## config.mk

```make
export PLATFORM = ihp-sg13g2
export DESIGN_NAME = digit_frame_arbiter_flat
export DESIGN_NICKNAME = d
export VERILOG_FILES = /design/src/rtl/digit_frame_arbiter_pkg.sv /design/src/rtl/digit_frame_arbiter_if.sv /design/src/rtl/frame_tick_detect.sv /design/src/rtl/digit_frame_arbiter.sv /design/src/flat_wrapper.sv
export SDC_FILE = /design/constraint.sdc
export NUM_CORES = 1
export LEC_CHECK = 0
export BUFFER_PORTS_ARGS = -buffer_cell sg13g2_buf_2
export CELL_PAD_IN_SITES_DETAIL_PLACEMENT = 0
export CELL_PAD_IN_SITES_GLOBAL_PLACEMENT = 2
export CORE_ASPECT_RATIO = 1.5
export CORE_MARGIN = 20
export CORE_UTILIZATION = 37
export CTS_CLUSTER_SIZE = 7
export DETAILED_ROUTE_END_ITERATION = 7
export GPL_TIMING_DRIVEN = 0
export HOLD_SLACK_MARGIN = 0.05
export PLACE_DENSITY = 0.86
export SLEW_MARGIN = 20
export SYNTH_ARGS = -nofsm -noshare
export SYNTH_HDL_FRONTEND = slang
export SYNTH_HIERARCHICAL = 1
export SYNTH_SLANG_ARGS = --single-unit
```

## constraint.sdc

```tcl
create_clock -name clk -period 3 [get_ports clk]
set_input_delay 0.75 -clock clk [delete_from_list [all_inputs] [get_ports clk]]
set_output_delay 0.75 -clock clk [all_outputs]
set_load 0.005 [all_outputs]
```

## src/rtl/digit_frame_arbiter_pkg.sv

```systemverilog
// Shared constants, types and helpers for the digit frame arbiter and the screen renderer.
package digit_frame_arbiter_pkg;

    localparam int unsigned NUM_SLOTS = 12;
    localparam int unsigned DIGIT_W   = 4;
    localparam int unsigned BUS_W     = NUM_SLOTS * DIGIT_W;
    localparam int unsigned FRAME_SY  = 480;
    localparam logic [DIGIT_W-1:0] BLANK = 4'hF;

    typedef enum logic [0:0] {StIdle, StClear} arb_state_e;
    typedef enum logic [0:0] {ReqA, ReqB} req_id_e;

    // Slot 0 sits in the top nibble of the visible bus.
    function automatic int unsigned slot_to_bit_msb(int unsigned slot);
        return (BUS_W - 1) - DIGIT_W * slot;
    endfunction

    function automatic logic write_ok(logic [DIGIT_W-1:0] slot, logic [DIGIT_W-1:0] digit);
        return (slot < 4'(NUM_SLOTS)) && ((digit <= 4'd9) || (digit == BLANK));
    endfunction

endpackage

```

## src/rtl/digit_frame_arbiter_if.sv

```systemverilog
// Two-requester digit write handshake between the game engine (A), keypad editor (B) and arbiter.
interface digit_frame_arbiter_if;
    import digit_frame_arbiter_pkg::*;

    logic               req_a;
    logic               req_b;
    logic [DIGIT_W-1:0] slot_a;
    logic [DIGIT_W-1:0] slot_b;
    logic [DIGIT_W-1:0] digit_a;
    logic [DIGIT_W-1:0] digit_b;
    logic               gnt_a;
    logic               gnt_b;

    modport master (
        output req_a, req_b, slot_a, slot_b, digit_a, digit_b,
        input  gnt_a, gnt_b
    );

    modport slave (
        input  req_a, req_b, slot_a, slot_b, digit_a, digit_b,
        output gnt_a, gnt_b
    );

endinterface

```

## src/rtl/frame_tick_detect.sv

```systemverilog
// Single-cycle pulse on the rising edge of the commit-point match, independent of clock ratio.
module frame_tick_detect
    import digit_frame_arbiter_pkg::*;
#(
    parameter int unsigned FrameSy = FRAME_SY
) (
    input  logic       clk,
    input  logic       rst,
    input  logic [9:0] sx_i,
    input  logic [9:0] sy_i,
    output logic       tick_o
);

    logic match;
    logic match_q;

    assign match = (sx_i == 10'd0) && (sy_i == 10'(FrameSy));

    always_ff @(posedge clk or posedge rst) begin
        if (rst) begin
            match_q <= 1'b0;
        end else begin
            match_q <= match;
        end
    end

    assign tick_o = match && !match_q;

endmodule

```

## src/rtl/digit_frame_arbiter.sv

```systemverilog
// Round-robin digit writes into a shadow buffer, published once per frame at vertical blanking.
module digit_frame_arbiter
    import digit_frame_arbiter_pkg::*;
#(
    parameter int unsigned FrameSy = FRAME_SY
) (
    input  logic                 clk,
    input  logic                 rst,
    input  logic [9:0]           sx_i,
    input  logic [9:0]           sy_i,
    input  logic                 clr_i,
    digit_frame_arbiter_if.slave req_if,
    output logic [BUS_W-1:0]     numbers_concat_o,
    output logic                 commit_o,
    output logic                 err_o,
    output logic                 busy_o
);

    arb_state_e         state_q, state_d;
    req_id_e            last_q, last_d;
    logic [DIGIT_W-1:0] shadow_q [NUM_SLOTS];
    logic [DIGIT_W-1:0] shadow_d [NUM_SLOTS];
    logic [DIGIT_W-1:0] idx_q, idx_d;
    logic               dirty_q, dirty_d;
    logic               pend_q, pend_d;
    logic               commit_q, commit_d;
    logic               err_q, err_d;
    logic [BUS_W-1:0]   vis_q, vis_d;
    logic [BUS_W-1:0]   shadow_flat;
    logic               tick;
    logic               gnt_a, gnt_b;
    logic [DIGIT_W-1:0] w_slot, w_digit;

    frame_tick_detect #(
        .FrameSy(FrameSy)
    ) u_tick (
        .clk   (clk),
        .rst   (rst),
        .sx_i  (sx_i),
        .sy_i  (sy_i),
        .tick_o(tick)
    );

    // clr pre-empts any grant on the same cycle.
    always_comb begin
        gnt_a = 1'b0;
        gnt_b = 1'b0;
        if (state_q == StIdle && !clr_i && !rst) begin
            if (req_if.req_a && req_if.req_b) begin
                gnt_a = (last_q == ReqB);
                gnt_b = (last_q == ReqA);
            end else begin
                gnt_a = req_if.req_a;
                gnt_b = req_if.req_b;
            end
        end
    end

    assign w_slot  = gnt_a ? req_if.slot_a  : req_if.slot_b;
    assign w_digit = gnt_a ? req_if.digit_a : req_if.digit_b;

    always_comb begin
        shadow_flat = '0;
        for (int unsigned i = 0; i < NUM_SLOTS; i++) begin
            shadow_flat[slot_to_bit_msb(i) -: DIGIT_W] = shadow_q[i];
        end
    end

    always_comb begin
        state_d  = state_q;
        last_d   = last_q;
        shadow_d = shadow_q;
        idx_d    = idx_q;
        dirty_d  = dirty_q;
        pend_d   = pend_q;
        vis_d    = vis_q;
        commit_d = 1'b0;
        err_d    = 1'b0;
        unique case (state_q)
            StIdle: begin
                // Commit samples the pre-write shadow; a coincident write keeps dirty set.
                if (tick || pend_q) begin
                    pend_d = 1'b0;
                    if (dirty_q) begin
                        vis_d    = shadow_flat;
                        dirty_d  = 1'b0;
                        commit_d = 1'b1;
                    end
                end
                if (gnt_a || gnt_b) begin
                    last_d = gnt_a ? ReqA : ReqB;
                    if (write_ok(w_slot, w_digit)) begin
                        shadow_d[w_slot] = w_digit;
                        dirty_d          = 1'b1;
                    end else begin
                        err_d = 1'b1;
                    end
                end
                if (clr_i) begin
                    state_d = StClear;
                    idx_d   = '0;
                end
            end
            StClear: begin
                if (tick) begin
                    pend_d = 1'b1;
                end
                shadow_d[idx_q] = BLANK;
                dirty_d         = 1'b1;
                if (idx_q == 4'(NUM_SLOTS - 1)) begin
                    state_d = StIdle;
                    idx_d   = '0;
                end else begin
                    idx_d = idx_q + 4'd1;
                end
            end
            default: state_d = StIdle;
        endcase
    end

    always_ff @(posedge clk or posedge rst) begin
        if (rst) begin
            state_q  <= StIdle;
            last_q   <= ReqB;
            shadow_q <= '{default: BLANK};
            idx_q    <= '0;
            dirty_q  <= 1'b0;
            pend_q   <= 1'b0;
            vis_q    <= '1;
            commit_q <= 1'b0;
            err_q    <= 1'b0;
        end else begin
            state_q  <= state_d;
            last_q   <= last_d;
            shadow_q <= shadow_d;
            idx_q    <= idx_d;
            dirty_q  <= dirty_d;
            pend_q   <= pend_d;
            vis_q    <= vis_d;
            commit_q <= commit_d;
            err_q    <= err_d;
        end
    end

    assign req_if.gnt_a     = gnt_a;
    assign req_if.gnt_b     = gnt_b;
    assign numbers_concat_o = vis_q;
    assign commit_o         = commit_q;
    assign err_o            = err_q;
    assign busy_o           = (state_q == StClear);

endmodule

```

## src/flat_wrapper.sv

```systemverilog
// flat-port wrapper written by rule: the top's interface ports become plain ports
module digit_frame_arbiter_flat import digit_frame_arbiter_pkg::*;
#(
    parameter int unsigned FrameSy = FRAME_SY
)
  (clk, rst, sx_i, sy_i, clr_i, numbers_concat_o, commit_o, err_o, busy_o, req_if_req_a, req_if_req_b, req_if_slot_a, req_if_slot_b, req_if_digit_a, req_if_digit_b, req_if_gnt_a, req_if_gnt_b);
  digit_frame_arbiter_if req_if_i ();
  input  logic clk;
  input  logic rst;
  input  logic [9:0] sx_i;
  input  logic [9:0] sy_i;
  input  logic clr_i;
  output logic [BUS_W-1:0] numbers_concat_o;
  output logic commit_o;
  output logic err_o;
  output logic busy_o;
  input wire logic [$bits(req_if_i.req_a)-1:0] req_if_req_a;
  input wire logic [$bits(req_if_i.req_b)-1:0] req_if_req_b;
  input wire logic [$bits(req_if_i.slot_a)-1:0] req_if_slot_a;
  input wire logic [$bits(req_if_i.slot_b)-1:0] req_if_slot_b;
  input wire logic [$bits(req_if_i.digit_a)-1:0] req_if_digit_a;
  input wire logic [$bits(req_if_i.digit_b)-1:0] req_if_digit_b;
  output wire logic [$bits(req_if_i.gnt_a)-1:0] req_if_gnt_a;
  output wire logic [$bits(req_if_i.gnt_b)-1:0] req_if_gnt_b;
  assign req_if_i.req_a = req_if_req_a;
  assign req_if_i.req_b = req_if_req_b;
  assign req_if_i.slot_a = req_if_slot_a;
  assign req_if_i.slot_b = req_if_slot_b;
  assign req_if_i.digit_a = req_if_digit_a;
  assign req_if_i.digit_b = req_if_digit_b;
  assign req_if_gnt_a = req_if_i.gnt_a;
  assign req_if_gnt_b = req_if_i.gnt_b;
  digit_frame_arbiter #(.FrameSy(FrameSy)) u_core (.clk(clk), .rst(rst), .sx_i(sx_i), .sy_i(sy_i), .clr_i(clr_i), .req_if(req_if_i), .numbers_concat_o(numbers_concat_o), .commit_o(commit_o), .err_o(err_o), .busy_o(busy_o));
endmodule
```

## ihp-sg13g2_excerpts/config.mk

```make
# Excerpt of ihp-sg13g2/config.mk
# A value set with ?= is a default, which the design's own settings replace.
export DONT_USE_CELLS += \
sg13g2_lgcp_1 \
sg13g2_sighold \
sg13g2_slgcp_1 \
sg13g2_dfrbp_2
export IO_PLACER_V ?= Metal2
export IO_PLACER_H ?= Metal3
export MIN_ROUTING_LAYER    ?= Metal2
export MAX_ROUTING_LAYER    ?= Metal5
```

## ihp-sg13g2_excerpts/tech.lef

```lef
# Excerpt of ihp-sg13g2/lef/sg13g2_tech.lef
LAYER Metal2
  TYPE ROUTING ;
  DIRECTION VERTICAL ;
  PITCH 0.48 ;
  WIDTH 0.20 ;
END Metal2
LAYER Metal3
  TYPE ROUTING ;
  DIRECTION HORIZONTAL ;
  PITCH 0.42 ;
  WIDTH 0.20 ;
END Metal3
LAYER Metal4
  TYPE ROUTING ;
  DIRECTION VERTICAL ;
  PITCH 0.48 ;
  WIDTH 0.20 ;
END Metal4
LAYER Metal5
  TYPE ROUTING ;
  DIRECTION HORIZONTAL ;
  PITCH 0.42 ;
  WIDTH 0.20 ;
END Metal5
# Excerpt of ihp-sg13g2/lef/sg13g2_stdcell.lef
SITE CoreSite
  CLASS CORE ;
  SIZE 0.48 BY 3.78 ;
END CoreSite
```

## ihp-sg13g2_excerpts/setRC.tcl

```tcl
# Excerpt of ihp-sg13g2/setRC.tcl
# kohm/um and pF/um, for estimates until the routed wires are extracted.
set_layer_rc -layer Metal2 -resistance 2.53519E-03 -capacitance 1.69121E-04
set_layer_rc -layer Metal3 -resistance 1.54329E-03 -capacitance 1.82832E-04
set_layer_rc -layer Metal4 -resistance 6.31424E-04 -capacitance 1.66454E-04
set_layer_rc -layer Metal5 -resistance 6.84051E-04 -capacitance 8.57431E-05
set_wire_rc -signal -resistance 2.07259E-03 -capacitance 1.73072E-04
set_wire_rc -clock -resistance 2.48603E-03 -capacitance 1.44812E-04
```

## ihp-sg13g2_excerpts/cells.lib

```liberty
/* An excerpt, not the whole library; the values are those that the flow read. Cells: for some kinds
   of gate, the type with the most total area after synthesis of run 1. Some cells of the worst
   setup path after layout of run 1 are included. Some of that path's arcs have their delay table,
   in full. The other tables are samples, cut to their first index points. Other cells, attributes
   and tables are omitted. */
/* ihp-sg13g2/lib/sg13g2_stdcell_typ_1p20V_25C.lib */
library (sg13g2_stdcell_typ_1p20V_25C) {
  delay_model : table_lookup;
  capacitive_load_unit (1,pf);
  leakage_power_unit : "1pW";
  time_unit : "1ns";
  voltage_unit : "1V";
  nom_temperature : 25;
  nom_voltage : 1.2;
  operating_conditions (sg13g2_stdcell_typ_1p20V_25C) {
    process : 1;
    temperature : 25;
    voltage : 1.2;
  }
  lu_table_template (TIMING_DELAY_7x7ds1) {
    variable_1 : input_net_transition;
    variable_2 : total_output_net_capacitance;
  }
  power_lut_template (passive_POWER_7x1ds1) {
    variable_1 : input_transition_time;
  }
  cell (sg13g2_buf_8) {
    area : 23.5872;
    pin (X) {
      direction : "output";
      function : "A";
      timing () {
        related_pin : "A";
        timing_sense : positive_unate;
        timing_type : combinational;
        cell_rise (TIMING_DELAY_7x7ds1) {
          index_1 ("0.0186, 0.0966, 0.174, 0.3294, 0.6408, 1.263, 2.5074");
          index_2 ("0.001, 0.1872, 0.312, 0.5184, 0.864, 1.44, 2.4");
          values ( \
            "0.0558704, 0.128711, 0.172578, 0.244419, 0.365035, 0.565099, 0.898737", \
            "0.0936785, 0.167695, 0.211413, 0.283443, 0.403843, 0.604508, 0.938082", \
            "0.118276, 0.194256, 0.23788, 0.309986, 0.430223, 0.630608, 0.964049", \
            "0.153844, 0.234287, 0.277558, 0.348997, 0.468887, 0.668695, 1.00243", \
            "0.202884, 0.292883, 0.335451, 0.406911, 0.526009, 0.725633, 1.05896", \
            "0.269509, 0.377137, 0.419155, 0.489546, 0.608051, 0.806617, 1.13888", \
            "0.359444, 0.487487, 0.536873, 0.606497, 0.725066, 0.923544, 1.25452" \
          );
        }
      }
    }
    pin (A) {
      direction : "input";
      capacitance : 0.00856578;
      rise_capacitance : 0.00870885;
      fall_capacitance : 0.00842272;
    }
  }
  cell (sg13g2_dfrbpq_1) {
    area : 48.9888;
    cell_leakage_power : 510.516;
    pin (Q) {
      direction : "output";
      function : "IQ";
    }
    pin (CLK) {
      direction : "input";
      capacitance : 0.00276968;
      rise_capacitance : 0.00296935;
      fall_capacitance : 0.00253673;
      internal_power () {
        rise_power (passive_POWER_7x1ds1) {
          index_1 ("0.0186, 0.0966");
          values ( \
            "0.0110468, 0.0106605" \
          );
        }
      }
    }
    pin (D) {
      direction : "input";
      capacitance : 0.00141962;
      rise_capacitance : 0.00140953;
      fall_capacitance : 0.00142972;
    }
    pin (RESET_B) {
      direction : "input";
      capacitance : 0.00508666;
      rise_capacitance : 0.00509659;
      fall_capacitance : 0.00507838;
    }
    ff (IQ,IQN) {
      clear : "RESET_B'";
      clocked_on : "CLK";
      next_state : "D";
    }
  }
  cell (sg13g2_inv_1) {
    area : 5.4432;
    cell_leakage_power : 63.0032;
    pin (Y) {
      direction : "output";
      function : "!(A)";
    }
    pin (A) {
      direction : "input";
      capacitance : 0.00286745;
      rise_capacitance : 0.0029192;
      fall_capacitance : 0.00281571;
    }
  }
  cell (sg13g2_inv_8) {
    area : 18.144;
    pin (Y) {
      direction : "output";
      function : "!(A)";
      timing () {
        related_pin : "A";
        timing_sense : negative_unate;
        timing_type : combinational;
        cell_rise (TIMING_DELAY_7x7ds1) {
          index_1 ("0.0186, 0.0966, 0.174, 0.3294, 0.6408, 1.263, 2.5074");
          index_2 ("0.001, 0.1872, 0.312, 0.5184, 0.864, 1.44, 2.4");
          values ( \
            "0.0163317, 0.0846279, 0.12808, 0.199868, 0.319812, 0.520044, 0.853016", \
            "0.0300496, 0.127015, 0.172225, 0.244338, 0.364367, 0.565383, 0.897713", \
            "0.0366033, 0.160663, 0.211124, 0.285928, 0.406703, 0.606652, 0.940107", \
            "0.0441293, 0.212411, 0.276005, 0.363332, 0.492021, 0.694798, 1.02802", \
            "0.0523154, 0.28743, 0.373348, 0.487656, 0.642536, 0.864862, 1.20697", \
            "0.0593359, 0.384414, 0.507394, 0.663035, 0.869787, 1.14378, 1.53119", \
            "0.062054, 0.504316, 0.679407, 0.904246, 1.1909, 1.56416, 2.05753" \
          );
        }
      }
    }
    pin (A) {
      direction : "input";
      capacitance : 0.0224507;
      rise_capacitance : 0.0228521;
      fall_capacitance : 0.0220493;
    }
  }
  cell (sg13g2_mux2_1) {
    area : 18.144;
    cell_leakage_power : 246.339;
    pin (X) {
      direction : "output";
      function : "(!S*A0)+(S*A1)";
    }
    pin (A0) {
      direction : "input";
      capacitance : 0.00278055;
      rise_capacitance : 0.00282301;
      fall_capacitance : 0.00273808;
    }
    pin (A1) {
      direction : "input";
      capacitance : 0.00288461;
      rise_capacitance : 0.0029269;
      fall_capacitance : 0.00284232;
    }
    pin (S) {
      direction : "input";
      capacitance : 0.00505031;
      rise_capacitance : 0.00509659;
      fall_capacitance : 0.00500403;
    }
  }
  cell (sg13g2_nand2_1) {
    area : 7.2576;
    cell_leakage_power : 81.2456;
    pin (Y) {
      direction : "output";
      function : "!(A*B)";
    }
    pin (A) {
      direction : "input";
      capacitance : 0.00288593;
      rise_capacitance : 0.00292764;
      fall_capacitance : 0.00284422;
    }
    pin (B) {
      direction : "input";
      capacitance : 0.00297812;
      rise_capacitance : 0.00309603;
      fall_capacitance : 0.0028602;
    }
  }
  cell (sg13g2_nand3_1) {
    area : 9.072;
    pin (Y) {
      direction : "output";
      function : "!(A*B*C)";
      timing () {
        related_pin : "C";
        timing_sense : negative_unate;
        timing_type : combinational;
        cell_fall (TIMING_DELAY_7x7ds1) {
          index_1 ("0.0186, 0.0966, 0.174, 0.3294, 0.6408, 1.263, 2.5074");
          index_2 ("0.001, 0.0234, 0.039, 0.0648, 0.108, 0.18, 0.3");
          values ( \
            "0.0571511, 0.192513, 0.285443, 0.439264, 0.696317, 1.12471, 1.839", \
            "0.0828929, 0.223763, 0.317191, 0.471129, 0.728545, 1.15743, 1.87152", \
            "0.099889, 0.250183, 0.344842, 0.499122, 0.756678, 1.18554, 1.8998", \
            "0.123249, 0.295429, 0.395541, 0.55316, 0.811579, 1.24064, 1.95658", \
            "0.153729, 0.37037, 0.482429, 0.65214, 0.919915, 1.35218, 2.06685", \
            "0.191117, 0.4857, 0.621321, 0.817591, 1.11162, 1.56554, 2.29138", \
            "0.248953, 0.650458, 0.832689, 1.07665, 1.42319, 1.93123, 2.70611" \
          );
        }
      }
    }
    pin (A) {
      direction : "input";
      capacitance : 0.00287977;
      rise_capacitance : 0.00291574;
      fall_capacitance : 0.0028438;
    }
    pin (B) {
      direction : "input";
      capacitance : 0.00300949;
      rise_capacitance : 0.00311491;
      fall_capacitance : 0.00290407;
    }
    pin (C) {
      direction : "input";
      capacitance : 0.00297917;
      rise_capacitance : 0.00310025;
      fall_capacitance : 0.00285809;
    }
  }
  cell (sg13g2_o21ai_1) {
    area : 9.072;
    cell_leakage_power : 126.64;
    pin (Y) {
      direction : "output";
      function : "!((A1+A2)*B1)";
    }
    pin (A1) {
      direction : "input";
      capacitance : 0.00337155;
      rise_capacitance : 0.00346418;
      fall_capacitance : 0.00327892;
    }
    pin (A2) {
      direction : "input";
      capacitance : 0.0033406;
      rise_capacitance : 0.00352754;
      fall_capacitance : 0.00315366;
    }
    pin (B1) {
      direction : "input";
      capacitance : 0.00320963;
      rise_capacitance : 0.00329962;
      fall_capacitance : 0.00311964;
    }
  }
}
```

# Yosys cells after proc, flatten, opt, wreduce, memory -nomap -nowiden
# Cells that the tools add are included.
[op_classes]
reduce_logical = 19
add_sub_neg = 1
multipliers = 0
div_mod_pow = 0
bitwise = 5
n_lt_le_gt_ge = 6
eq_ne = 8
mux = 34
shifts = 0
[op_table]
columns = ["cell", "count"]
rows = [
  ["2-to-1 mux 48 bit", 2],
  ["case mux 48 bit (2 select lines)", 1],
  ["bitwise mux 48 bit", 1],
  ["bitwise OR 48 bit", 1],
  ["demux 4 bit (select 4 bit)", 2],
  ["2-to-1 mux 4 bit", 6],
  ["2-to-1 mux 1 bit", 18],
  ["equality test 10 x 9 -> 1 bit (second input constant)", 1],
  ["greater-or-equal comparator 5 bit (second input constant)", 2],
  ["zero test 10 bit", 1],
  ["less-than comparator 5 x 1 -> 1 bit (second input constant)", 2],
  ["!= test 2 bit (second input constant)", 5],
  ["NOT 4 -> 5 bit", 2],
  ["equality test 4 bit (second input constant)", 2],
  ["logical AND 1 bit", 8],
  ["case mux 4 bit (2 select lines)", 1],
  ["case mux 1 bit (2 select lines)", 3],
  ["AND reduction 2 bit", 3],
  ["adder 4 x 1 -> 4 bit (second input constant)", 1],
  ["<= comparator 4 bit (second input constant)", 1],
  ["less-than comparator 4 bit (second input constant)", 1],
  ["zero test 1 bit", 3],
  ["logical OR 1 bit", 3],
  ["AND reduction 3 bit", 1],
  ["NOT 1 bit", 2],
]
[totals]
memories = 0
romBits = 0
out_inout_bits = 53
input_bits = 41
register_bits = 107
latch_bits = 0
wordCells = 94
ramBits = 0

# Longest topological paths before layout
# Gate-level depths: netlist of run 1.
[logic_depth]
depth_word = 14
depth_mapped = 10
ltp_nobuf = 7

# Hierarchy
# Netlist of run 1, hierarchy kept.
[by_module_without_submodules]
columns = ["module", "cells_per_inst", "seq_area_each_um2", "instances", "area_each_um2"]
rows = [
  ["digit_frame_arbiter", 572, 5192.8, 1, 9393.0],
  ["frame_tick_detect", 13, 49.0, 1, 201.4],
]

# Worst setup path after synthesis of run 1
# OpenSTA, ideal clock, no wires.
[synth_timing]
kind = "input to output"
start = "input rst"
end = "output req_if_gnt_a"
n_path_buf = 2
arrival_time_ps = 1201
path_stages = 5
required_time_ps = 2250
setup_slack_ps = 1049
path_cell_list = "nor3_2 > nand3_1 > buf_4 > inv_8 > buf_8"
[synth_via]
elab_chain_len = 3
[synth_lines]
columns = ["item", "line_no", "rtl"]
rows = [
  ["start: declaration", "flat_wrapper.sv:9", "input logic rst;"],
  ["zero test 1 bit", "digit_frame_arbiter.sv:48", "if (state_q == StIdle && !clr_i && !rst) begin"],
  ["logical AND 1 bit", "digit_frame_arbiter.sv:48", ""],
  ["2-to-1 mux 1 bit", "digit_frame_arbiter.sv:48", ""],
  ["end: declaration", "flat_wrapper.sv:23", "output wire logic [$bits(req_if_i.gnt_a)-1:0] req_if_gnt_a;"],
]
# Every way passes these cells.

# Final worst setup path of run 1
# Ends and elaborated chain as after synthesis.

# Use of the excerpt's cells after synthesis of run 1
[synth_cells_by_type]
columns = ["cell_type", "count", "total_area_um2"]
rows = [
  ["dfrbpq_1", 107, 5241.8],
  ["o21ai_1", 86, 780.2],
  ["nand2_1", 81, 587.9],
  ["inv_1", 78, 424.6],
  ["mux2_1", 23, 417.3],
  ["nand3_1", 28, 254.0],
  ["buf_8", 2, 47.2],
  ["inv_8", 1, 18.1],
  ["other types (27)", 179, 1823.3],
  ["total", 585, 9594.4],
]

# Worst setup path after layout of run 1, arc by arc
# Loads are pin plus wire capacitance. Wire resistance can move a delay away from a plain table lookup.
[layout_launch]
kind = "input to output"
input_arrival_ns = 0.7500
[layout_path_arcs]
columns = ["cell_type", "pins", "edges", "input_wire_delay_ns", "input_transition_ns", "fanout", "load_pF", "arc_delay_ns"]
rows = [
  ["buf_2", "A->X", "fall->fall", 0.0000, 0.0001, 5, 0.0232, 0.0819],
  ["nor3_2", "B->Y", "fall->rise", 0.0004, 0.0468, 3, 0.0165, 0.1432],
  ["nand3_1", "C->Y", "rise->fall", 0.0002, 0.1358, 1, 0.0043, 0.1132],
  ["buf_4", "A->X", "fall->fall", 0.0000, 0.0669, 8, 0.0700, 0.1331],
  ["inv_8", "A->Y", "fall->rise", 0.0013, 0.0683, 3, 0.0165, 0.0322],
  ["buf_1", "A->X", "rise->rise", 0.0001, 0.0246, 8, 0.0443, 0.1760],
  ["buf_8", "A->X", "rise->rise", 0.0003, 0.1851, 3, 0.0227, 0.1297],
  ["buf_2", "A->X", "rise->rise", 0.0002, 0.0323, 1, 0.0107, 0.0774],
]
[layout_path_end]
arrival_time_ns = 1.6393
required_time_ns = 2.2500
setup_slack_ns = 0.6107

==> results of run 1 <==
power groups by stage:
stage / clock, µW / combinational, µW / sequential [µW]
floorplan: 0 / 290 / 2050
global placement: 0 / 395 / 2060
detailed placement: 0 / 425 / 2050
CTS: 1230 / 426 / 2040
global route: 1280 / 474 / 2050
finish: 1210 / 426 / 2040
routing by layer:
metal,share of wire [%],track usage (%)
Metal2,53,18.9
Metal3,42,10.8
Metal4,4.8,0.292
Metal5,0,0
cells by family (layout without fill, tap and decap cells):
family | Yosys count | count (layout) | synth area share, %
buffers and inverters | 108 | 264 | 7.56
and+or+nand+nor | 227 | 227 | 21.0
muxes | 23 | 23 | 4.35
AOI/OAI and AO/OA | 120 | 120 | 12.4
DFF | 107 | 107 | 54.6
worst paths after layout:
path / end / from / cells after the start / slack, ps
min reg2reg: u_core/numbers_concat_o[28] / u_core/shadow_flat[28] / 2 / 280
min in group asynchronous: u_core/u_tick/match_q / rst / 2 / 680
max reg2reg: u_core/shadow_flat[23] / u_core/busy_o / 12 / 1130
max: req_if_gnt_a / rst / 8 / 610
max in group asynchronous: u_core/shadow_flat[43] / rst / 5 / 1510
min: u_core/numbers_concat_o[28] / u_core/shadow_flat[28] / 2 / 280
registers in the layout, summed over array words and instances, names as in the netlist:
register and count:
u_core/err_o 1, u_core/pend_q 1, u_core/busy_o 1, u_core/commit_o 1, u_core/idx_q 4, u_core/shadow_flat 48
u_core/dirty_q 1, u_core/u_tick/match_q 1, u_core/last_q 1, u_core/numbers_concat_o 48
final cells by class:
cell class	count	area (µm²)
multi-input combinational	370	3630
clock buffer	17	749
inverter	79	443
buffer	29	283
sequential	107	5240
clock inverter	5	27.2
fill	1548	13700
timing repair buffer	134	1140
cells in the mapped netlist, drive strengths merged:
| master | n | area share, % |
|---|---|---|
| nand3 | 28 | 2.6 |
| inv | 79 | 4.6 |
| nand2b | 15 | 1.5 |
| buf | 29 | 3.0 |
| or2 | 2 | 0.19 |
| nor2b | 26 | 2.5 |
| dfrbpq | 107 | 55 |
| o21ai | 86 | 8.1 |
| nor2 | 33 | 2.6 |
| a221oi | 2 | 0.30 |
| nor4 | 8 | 1.5 |
| nand2 | 83 | 6.4 |
| and3 | 2 | 0.26 |
| or3 | 3 | 0.40 |
| nand3b | 4 | 0.53 |
| nand4 | 1 | 0.11 |
| and4 | 3 | 0.45 |
| a21oi | 20 | 2.5 |
| nor3 | 12 | 1.4 |
| and2 | 7 | 0.66 |
| mux2 | 23 | 4.3 |
| a21o | 8 | 1.1 |
| a22oi | 4 | 0.45 |
worst max-delay path, delay by kind of cell:
kind                   cells  cell delay, ps
buffers and inverters      6             630
AND/OR/NAND/NOR            2             250
through the flow:
| stage | total power [µW] | cell area, µm² | setup slack [ps] | util (%) |
|---|---|---|---|---|
| 6_report | 3670 | 11500 | 611 | 45.6 |
| 5_1_grt | 3800 | 11500 | 536 | 45.6 |
| 4_1_cts | 3700 | 11500 | 601 | 45.6 |
| 3_5_place_dp | 2480 | 10700 | 479 | 42.5 |
| 3_3_place_gp | 2460 | 10400 | -550 | 41.3 |
| 2_1_floorplan | 2340 | 9590 | 220 | - |
==> reports/results.txt, run 1 <==
via density per instance: 5.95
most frequent cells in the layout: dfrbpq_1, buf_2, o21ai_1
PostCTS Resize Cnt: 0
Final Hold Viols: 0
CTS Buf Count: 17
number of top-level pins: 94
fin cells: 741
initial antenna violation count: 0
Seq/Total Area, Yosys: 54.6%
syn avg cell area: 16.4 µm²
#FFs+latches synth: 107
clock latency on the worst-skew pair: 300 ps
Slew headroom: 82.2%
pwr dens: 319 nW/µm²
area grow syn2layout: 20.0%
Worst setup EP type: output pin
antenna viol nets, final: 0
Post-Synthesis Cell Area: 9590 µm²
Max-Cap Viols: 0
critical path's most frequent cell: buf_2
total track usage: 7.28%
Max Buffers Root-to-Sink: 2
WL final: 21.3 mm
final clock skew: 7.82 ps
Pins Over Slew Limit: 0
CTS tree: built
violated checks: fanout limit
postcts setup bufs: 0
period utilization: 79.6%
CP required: 2250 ps
1st-iter DRT viols: 167
worst hold slack: 281 ps
fin crit period: 2390 ps
setup TNS: 0 ps
CP max-delay cell: buf_1
share of cells above drive strength 1: 19.7%
CP peak stage delay: 180 ps
Pleak: 0.919 µW
Combinational Power Share: 11.6%
Slew @ Worst Pin: 445 ps
P_int: 2960 µW
first-pass GRT wire length: 32.4 mm
sequential share of power: 55.5%
Final nets: 779
Switch Pwr: 708 µW
Setup violations, final: 0
die footprint: 40700 µm²
DR WL Metal4: 1.02 mm
# rows: 51
Critical Path Fanout Max: 8
router iterations before antenna repair: 4
type of the worst min-delay path: reg -> reg
Max IR drop VDD: 2800 µV
critical path arrival: 1640 ps
synthesis warning total: 5
placed instance count: 719
crit-path cells: buf_2, nor3_2, nand3_1, buf_4, inv_8, buf_1, buf_8, buf_2
hold buffer count at cts: 0
synthesized instance count: 585
syn_nets: 626
port buffer count: 93
Horiz. Die Dim: 171 µm
DR vias: 4406
Final Wtd Congestion: 0.593
Routed Metal2 length: 11.2 mm
largest net degree at the start of global routing: 17
CTS Sinks: 107
GR Overflow Total: 0
dpl hpwl: 17.4 mm
initial core utilization: 38.0%
DR WL/cell: 28.7 µm
Remaining DRCs: 0
Worst Setup Path Type: in -> out
RSZ-0062 raised after global routing: false
# diodes: 0
clk root buf: buf_8
synth unique cells: 35
Clk pwr share: 32.9%
vias in the first global route: 4646
Metal3 routed WL: 8.99 mm
startpoint types: input port
core box area: 25300 µm²
Die Y: 237 µm
tap cells: 0
commonest non-fill, non-tap cell in the layout: dfrbpq_1
highest clock rate: 419 MHz
Clk pin slew, worst setup/hold paths: 30 ps
Sw Share: 19.3%
max-fanout violation count: 1
H-tree Lvls: 4
outcome: finished with violations
No activity file was read; power rests on OpenSTA's default activity.
==> run 2, diff against run 1 <==
--- a/config.mk
+++ b/config.mk
@@ -10,12 +10,12 @@
 export CELL_PAD_IN_SITES_GLOBAL_PLACEMENT = 2
 export CORE_ASPECT_RATIO = 1.5
 export CORE_MARGIN = 20
-export CORE_UTILIZATION = 37
+export CORE_UTILIZATION = 34
 export CTS_CLUSTER_SIZE = 7
 export DETAILED_ROUTE_END_ITERATION = 7
 export GPL_TIMING_DRIVEN = 0
 export HOLD_SLACK_MARGIN = 0.05
-export PLACE_DENSITY = 0.86
+export PLACE_DENSITY = 0.83
 export SLEW_MARGIN = 20
 export SYNTH_ARGS = -nofsm -noshare
 export SYNTH_HDL_FRONTEND = slang
==> constraint.sdc (replaced) <==
create_clock -name clk -period 2.13 [get_ports clk]
set_input_delay 0.5325 -clock clk [delete_from_list [all_inputs] [get_ports clk]]
set_output_delay 0.5325 -clock clk [all_outputs]
set_load 0.005 [all_outputs]
==> reports/results.txt, run 2 (synthesized netlist as in run 1, its figures left out) <==
outcome: finished with violations
violated checks: fanout limit
Final Hold Viols: 0
initial antenna violation count: 0
final clock skew: 5.25 ps
initial core utilization: 35.0%
port buffer count: 93
Horiz. Die Dim: 177 µm
Critical Path Fanout Max: 8
critical path arrival: 1460 ps
Max Buffers Root-to-Sink: 2
Slew headroom: 83.5%
max-fanout violation count: 1
WP buf/inv: 6
first-pass GRT wire length: 33.0 mm
type of the worst min-delay path: reg -> reg
crit-path cells: buf_2, nor3_2, nand3_1, buf_4, inv_8, buf_1, buf_8, buf_2
CP startpoint: rst
H-tree Lvls: 4
vias in the first global route: 4575
highest clock rate: 503 MHz
CP max-delay cell: buf_1
tap cells: 0
Remaining DRCs: 0
number of top-level pins: 94
CTS tree: built
GR Overflow Total: 0
period utilization: 93.4%
Clk pin slew, worst setup/hold paths: 30 ps
Fill cells: 1733
hold buffer count at cts: 0
startpoint types: input port
clk root buf: buf_8
DR WL/cell: 29.3 µm
critical path's most frequent cell: buf_2
1st-iter DRT viols: 231
Final Wtd Congestion: 0.564
Pleak: 1.05 µW
Worst setup EP type: output pin
Max-Cap Viols: 0
postcts setup bufs: 0
clock latency on the worst-skew pair: 300 ps
most frequent cells in the layout: dfrbpq_1, buf_2, o21ai_1
Setup violations, final: 0
# rows: 53
antenna viol nets, final: 0
die footprint: 43500 µm²
fin crit period: 1990 ps
launch point of the worst reg-to-reg path: u_core/busy_o
Pins Over Slew Limit: 0
CTS Sinks: 107
via density per instance: 5.92
# diodes: 0
Final nets: 778
Core Util, Final: 42.0%
dpl hpwl: 17.6 mm
pwr dens: 450 nW/µm²
CP required: 1600 ps
WL final: 21.7 mm
router iterations before antenna repair: 4
Slew @ Worst Pin: 415 ps
Die Y: 246 µm
commonest non-fill, non-tap cell in the layout: dfrbpq_1
CP peak stage delay: 190 ps
Worst Setup Path Type: in -> out
Reg2Reg Setup Slack: 260 ps
total track usage: 6.85%
CTS Buf Count: 17
DR vias: 4384
hold wc startpoint: u_core/shadow_flat[31]
largest net degree at the start of global routing: 17
RSZ-0062 raised after global routing: false
family with the most delay on the worst path: buffers and inverters
Final Power: 5180 µW
share of cells above drive strength 1: 20.1%
Max IR drop VDD: 5940 µV
core box area: 27400 µm²
area grow syn2layout: 20.0%
-- run 2: changes by cell type in the layout (fill, tap and decap cells not counted), sizes merged --
cell  previous run  this run
buf            180       179
-- run 2: path summary, 6_finish.rpt --
path	endpoint	depth (start not counted)
worst min-delay path	u_core/numbers_concat_o[31]	2
min in group asynchronous	u_core/u_tick/match_q	2
max in group asynchronous	u_core/shadow_flat[34]	6
worst min register to register	u_core/numbers_concat_o[31]	2
worst max register to register	u_core/shadow_flat[44]	12
worst max-delay path	req_if_gnt_a	8
-- run 2: repair_timing --
| action | in CTS | in global routing |
|---|---|---|
| gates resized for setup | 0 | 2 |
| endpoints found under the hold margin | 0 | 0 |
| setup endpoints to repair | 0 | 11 |
-- run 2: layer usage --
metal	wire (µm)	vias to the layer above	part of all wire (%)	track usage, %
Metal5	0	-	0	0
Metal4	712	0	3.3	0.215
Metal3	9220	75	42	10.3
Metal2	11800	2002	54	17.7
Metal1	-	2307	-	-
-- run 2: worst register-to-register path: cells and delay by family (launching register included) --
| kind | cells | stage delay [ps] |
|---|---|---|
| AOI/OAI and AO/OA | 1 | 50 |
| buffers and inverters | 6 | 790 |
| DFF | 1 | 190 |
| muxes | 1 | 150 |
| and+or+nand+nor | 4 | 570 |
-- run 2: power by group --
part           switching, µW  internal (µW)
registers               53.6           2810
logic                    374            229
clock network            579           1130
total                   1010           4170
-- run 2: layout make-up --
cell class,instances,area [µm²],area share [%]
Buffer,29,283,2.46
Timing Repair Buffer,133,1140,9.88
Sequential cell,107,5240,45.5
Clock buffer,17,749,6.51
Clock inverter,5,27.2,0.236
Inverter,79,445,3.86
Multi-Input combinational cell,370,3630,31.5
-- run 2: per-stage QoR --
stage | setup TNS, ps | hold slack (ps) | worst slack [ps] | instance area [µm²] | instances
floorplan | 0 | 260 | 462 | 9600 | 585
finish | 0 | 276 | 141 | 11500 | 740
global route | 0 | 264 | 45.7 | 11500 | 740
CTS | 0 | 271 | 131 | 11500 | 740
global placement | -184 | 271 | -9.74 | 10400 | 678
detailed placement | -3270 | 273 | -197 | 10700 | 718
==> run 3, diff against run 2 <==
--- a/config.mk
+++ b/config.mk
@@ -9,7 +9,7 @@
 export CELL_PAD_IN_SITES_DETAIL_PLACEMENT = 0
 export CELL_PAD_IN_SITES_GLOBAL_PLACEMENT = 2
 export CORE_ASPECT_RATIO = 1.5
-export CORE_MARGIN = 20
+export CORE_MARGIN = 24
 export CORE_UTILIZATION = 34
 export CTS_CLUSTER_SIZE = 7
 export DETAILED_ROUTE_END_ITERATION = 7
==> reports/results.txt, run 3 (synthesized netlist as in run 1, its figures left out) <==
outcome: finished with violations
violated checks: fanout limit
critical path's most frequent cell: buf_2
Clk pin slew, worst setup/hold paths: 30 ps
Final Wtd Congestion: 0.568
vias in the first global route: 4650
initial core utilization: 35.0%
startpoint types: input port
# rows: 53
tap cells: 0
Critical Path Fanout Max: 8
antenna viol nets, final: 0
number of top-level pins: 94
Pleak: 1.05 µW
hold buffer count at cts: 0
Clk pwr share: 32.9%
clk root buf: buf_8
most frequent cells in the layout: dfrbpq_1, buf_2, o21ai_1
launch point of the worst reg-to-reg path: u_core/busy_o
sequential share of power: 55.4%
max layer used: Metal4
CP peak stage delay: 180 ps
Horiz. Die Dim: 185 µm
RSZ-0062 raised after global routing: false
hold wc startpoint: u_core/shadow_flat[38]
Max-Cap Viols: 0
placed instance count: 717
via density per instance: 5.96
Worst setup EP type: output pin
Max IR drop VDD: 6220 µV
Fill cells: 1714
largest net degree at the start of global routing: 17
Routed Metal2 length: 12.0 mm
commonest non-fill, non-tap cell in the layout: dfrbpq_1
router iterations before antenna repair: 4
clock latency on the worst-skew pair: 300 ps
Multi-input gate area: 3630 µm²
highest clock rate: 508 MHz
setup TNS: 0 ps
critical path arrival: 1430 ps
max-fanout violation count: 1
dpl hpwl: 18.1 mm
period utilization: 92.3%
Switch Pwr: 1010 µW
CP startpoint: rst
share of cells above drive strength 1: 20.2%
Metal3 routed WL: 9.55 mm
Combinational Power Share: 11.8%
GR Overflow Total: 0
fin crit period: 1970 ps
DR vias: 4406
core box area: 27400 µm²
pwr dens: 450 nW/µm²
first-pass GRT wire length: 33.5 mm
total track usage: 6.46%
crit-path cells: buf_2, nor3_2, nand3_1, buf_4, inv_8, buf_1, buf_8, buf_2
Final Hold Viols: 0
area grow syn2layout: 19.9%
DR WL Metal4: 577 µm
DR WL/cell: 30.0 µm
Final nets: 777
Worst Setup Path Type: in -> out
initial antenna violation count: 0
Max Buffers Root-to-Sink: 2
H-tree Lvls: 4
P_int: 4170 µW
Setup violations, final: 0
Remaining DRCs: 0
Pins Over Slew Limit: 0
CTS Buf Count: 17
CP required: 1600 ps
die footprint: 47000 µm²
Slew headroom: 82.4%
Sw Share: 19.4%
Slew @ Worst Pin: 442 ps
final clock skew: 10.9 ps
CP max-delay cell: buf_1
Die Y: 254 µm
CTS Sinks: 107
WL final: 22.2 mm
FF+latch area: 5240 µm²
port buffer count: 93
fin cells: 739
# diodes: 0
1st-iter DRT viols: 235
type of the worst min-delay path: reg -> reg
worst hold slack: 280 ps
CTS tree: built
==> run 3: changes by cell type in the layout (fill, tap and decap cells not counted) <==
cell   delta
buf_1     -1
==> run 3: worst paths after layout <==
check | depth (start not counted) | end | slack [ps]
min | 2 | u_core/numbers_concat_o[38] | 280
max reg2reg | 12 | u_core/shadow_flat[23] | 250
max in group asynchronous | 6 | u_core/numbers_concat_o[23] | 670
max | 8 | req_if_gnt_a | 160
min reg2reg | 2 | u_core/numbers_concat_o[38] | 280
min in group asynchronous | 2 | u_core/u_tick/match_q | 480
==> run 3: cell type report <==
| type | instances | share of cell area (%) |
|---|---|---|
| inverters | 79 | 3.86 |
| clock buffers | 17 | 6.51 |
| flip-flops and latches | 107 | 45.6 |
| clock inverters | 5 | 0.237 |
| repair buffers | 132 | 9.83 |
| multi-input cells | 370 | 31.5 |
| plain buffers | 29 | 2.46 |
==> run 3: through the flow <==
stage          area, µm²  total power [µW]  utilization [%]  setup WS, ps
6_report           11500              5180             42.0           163
4_1_cts            11500              5210             42.0           116
3_5_place_dp       10700              3490             39.1          -193
3_3_place_gp       10400              3460             38.1         -8.69
5_1_grt            11500              5360             42.0          15.4
2_1_floorplan       9600              3280                -           462
==> run 3: power groups by stage <==
stage	sequential [µW]	combinational, µW	clock (µW)
detailed placement	2890	602	0
CTS	2870	606	1740
global route	2880	675	1800
finish	2870	609	1700
global placement	2900	561	0
floorplan	2880	408	0
==> run 3: what timing repair did <==
| item | CTS | global route |
|---|---|---|
| resized for setup | 0 | 2 |
| setup endpoints to repair | 0 | 16 |
| setup buffers | 0 | 0 |
==> run 3: per-layer routing <==
layer   up-vias  GRT usage, %
Metal2     2023          16.4
Metal1     2301             -
Metal4        0         0.141
Metal5        -             0
Metal3       82          9.89
==> run 3: critical path: cells and delay by family <==
kind / cells / cell delay, ps
AND/OR/NAND/NOR: 2 / 260
buffers and inverters: 6 / 640
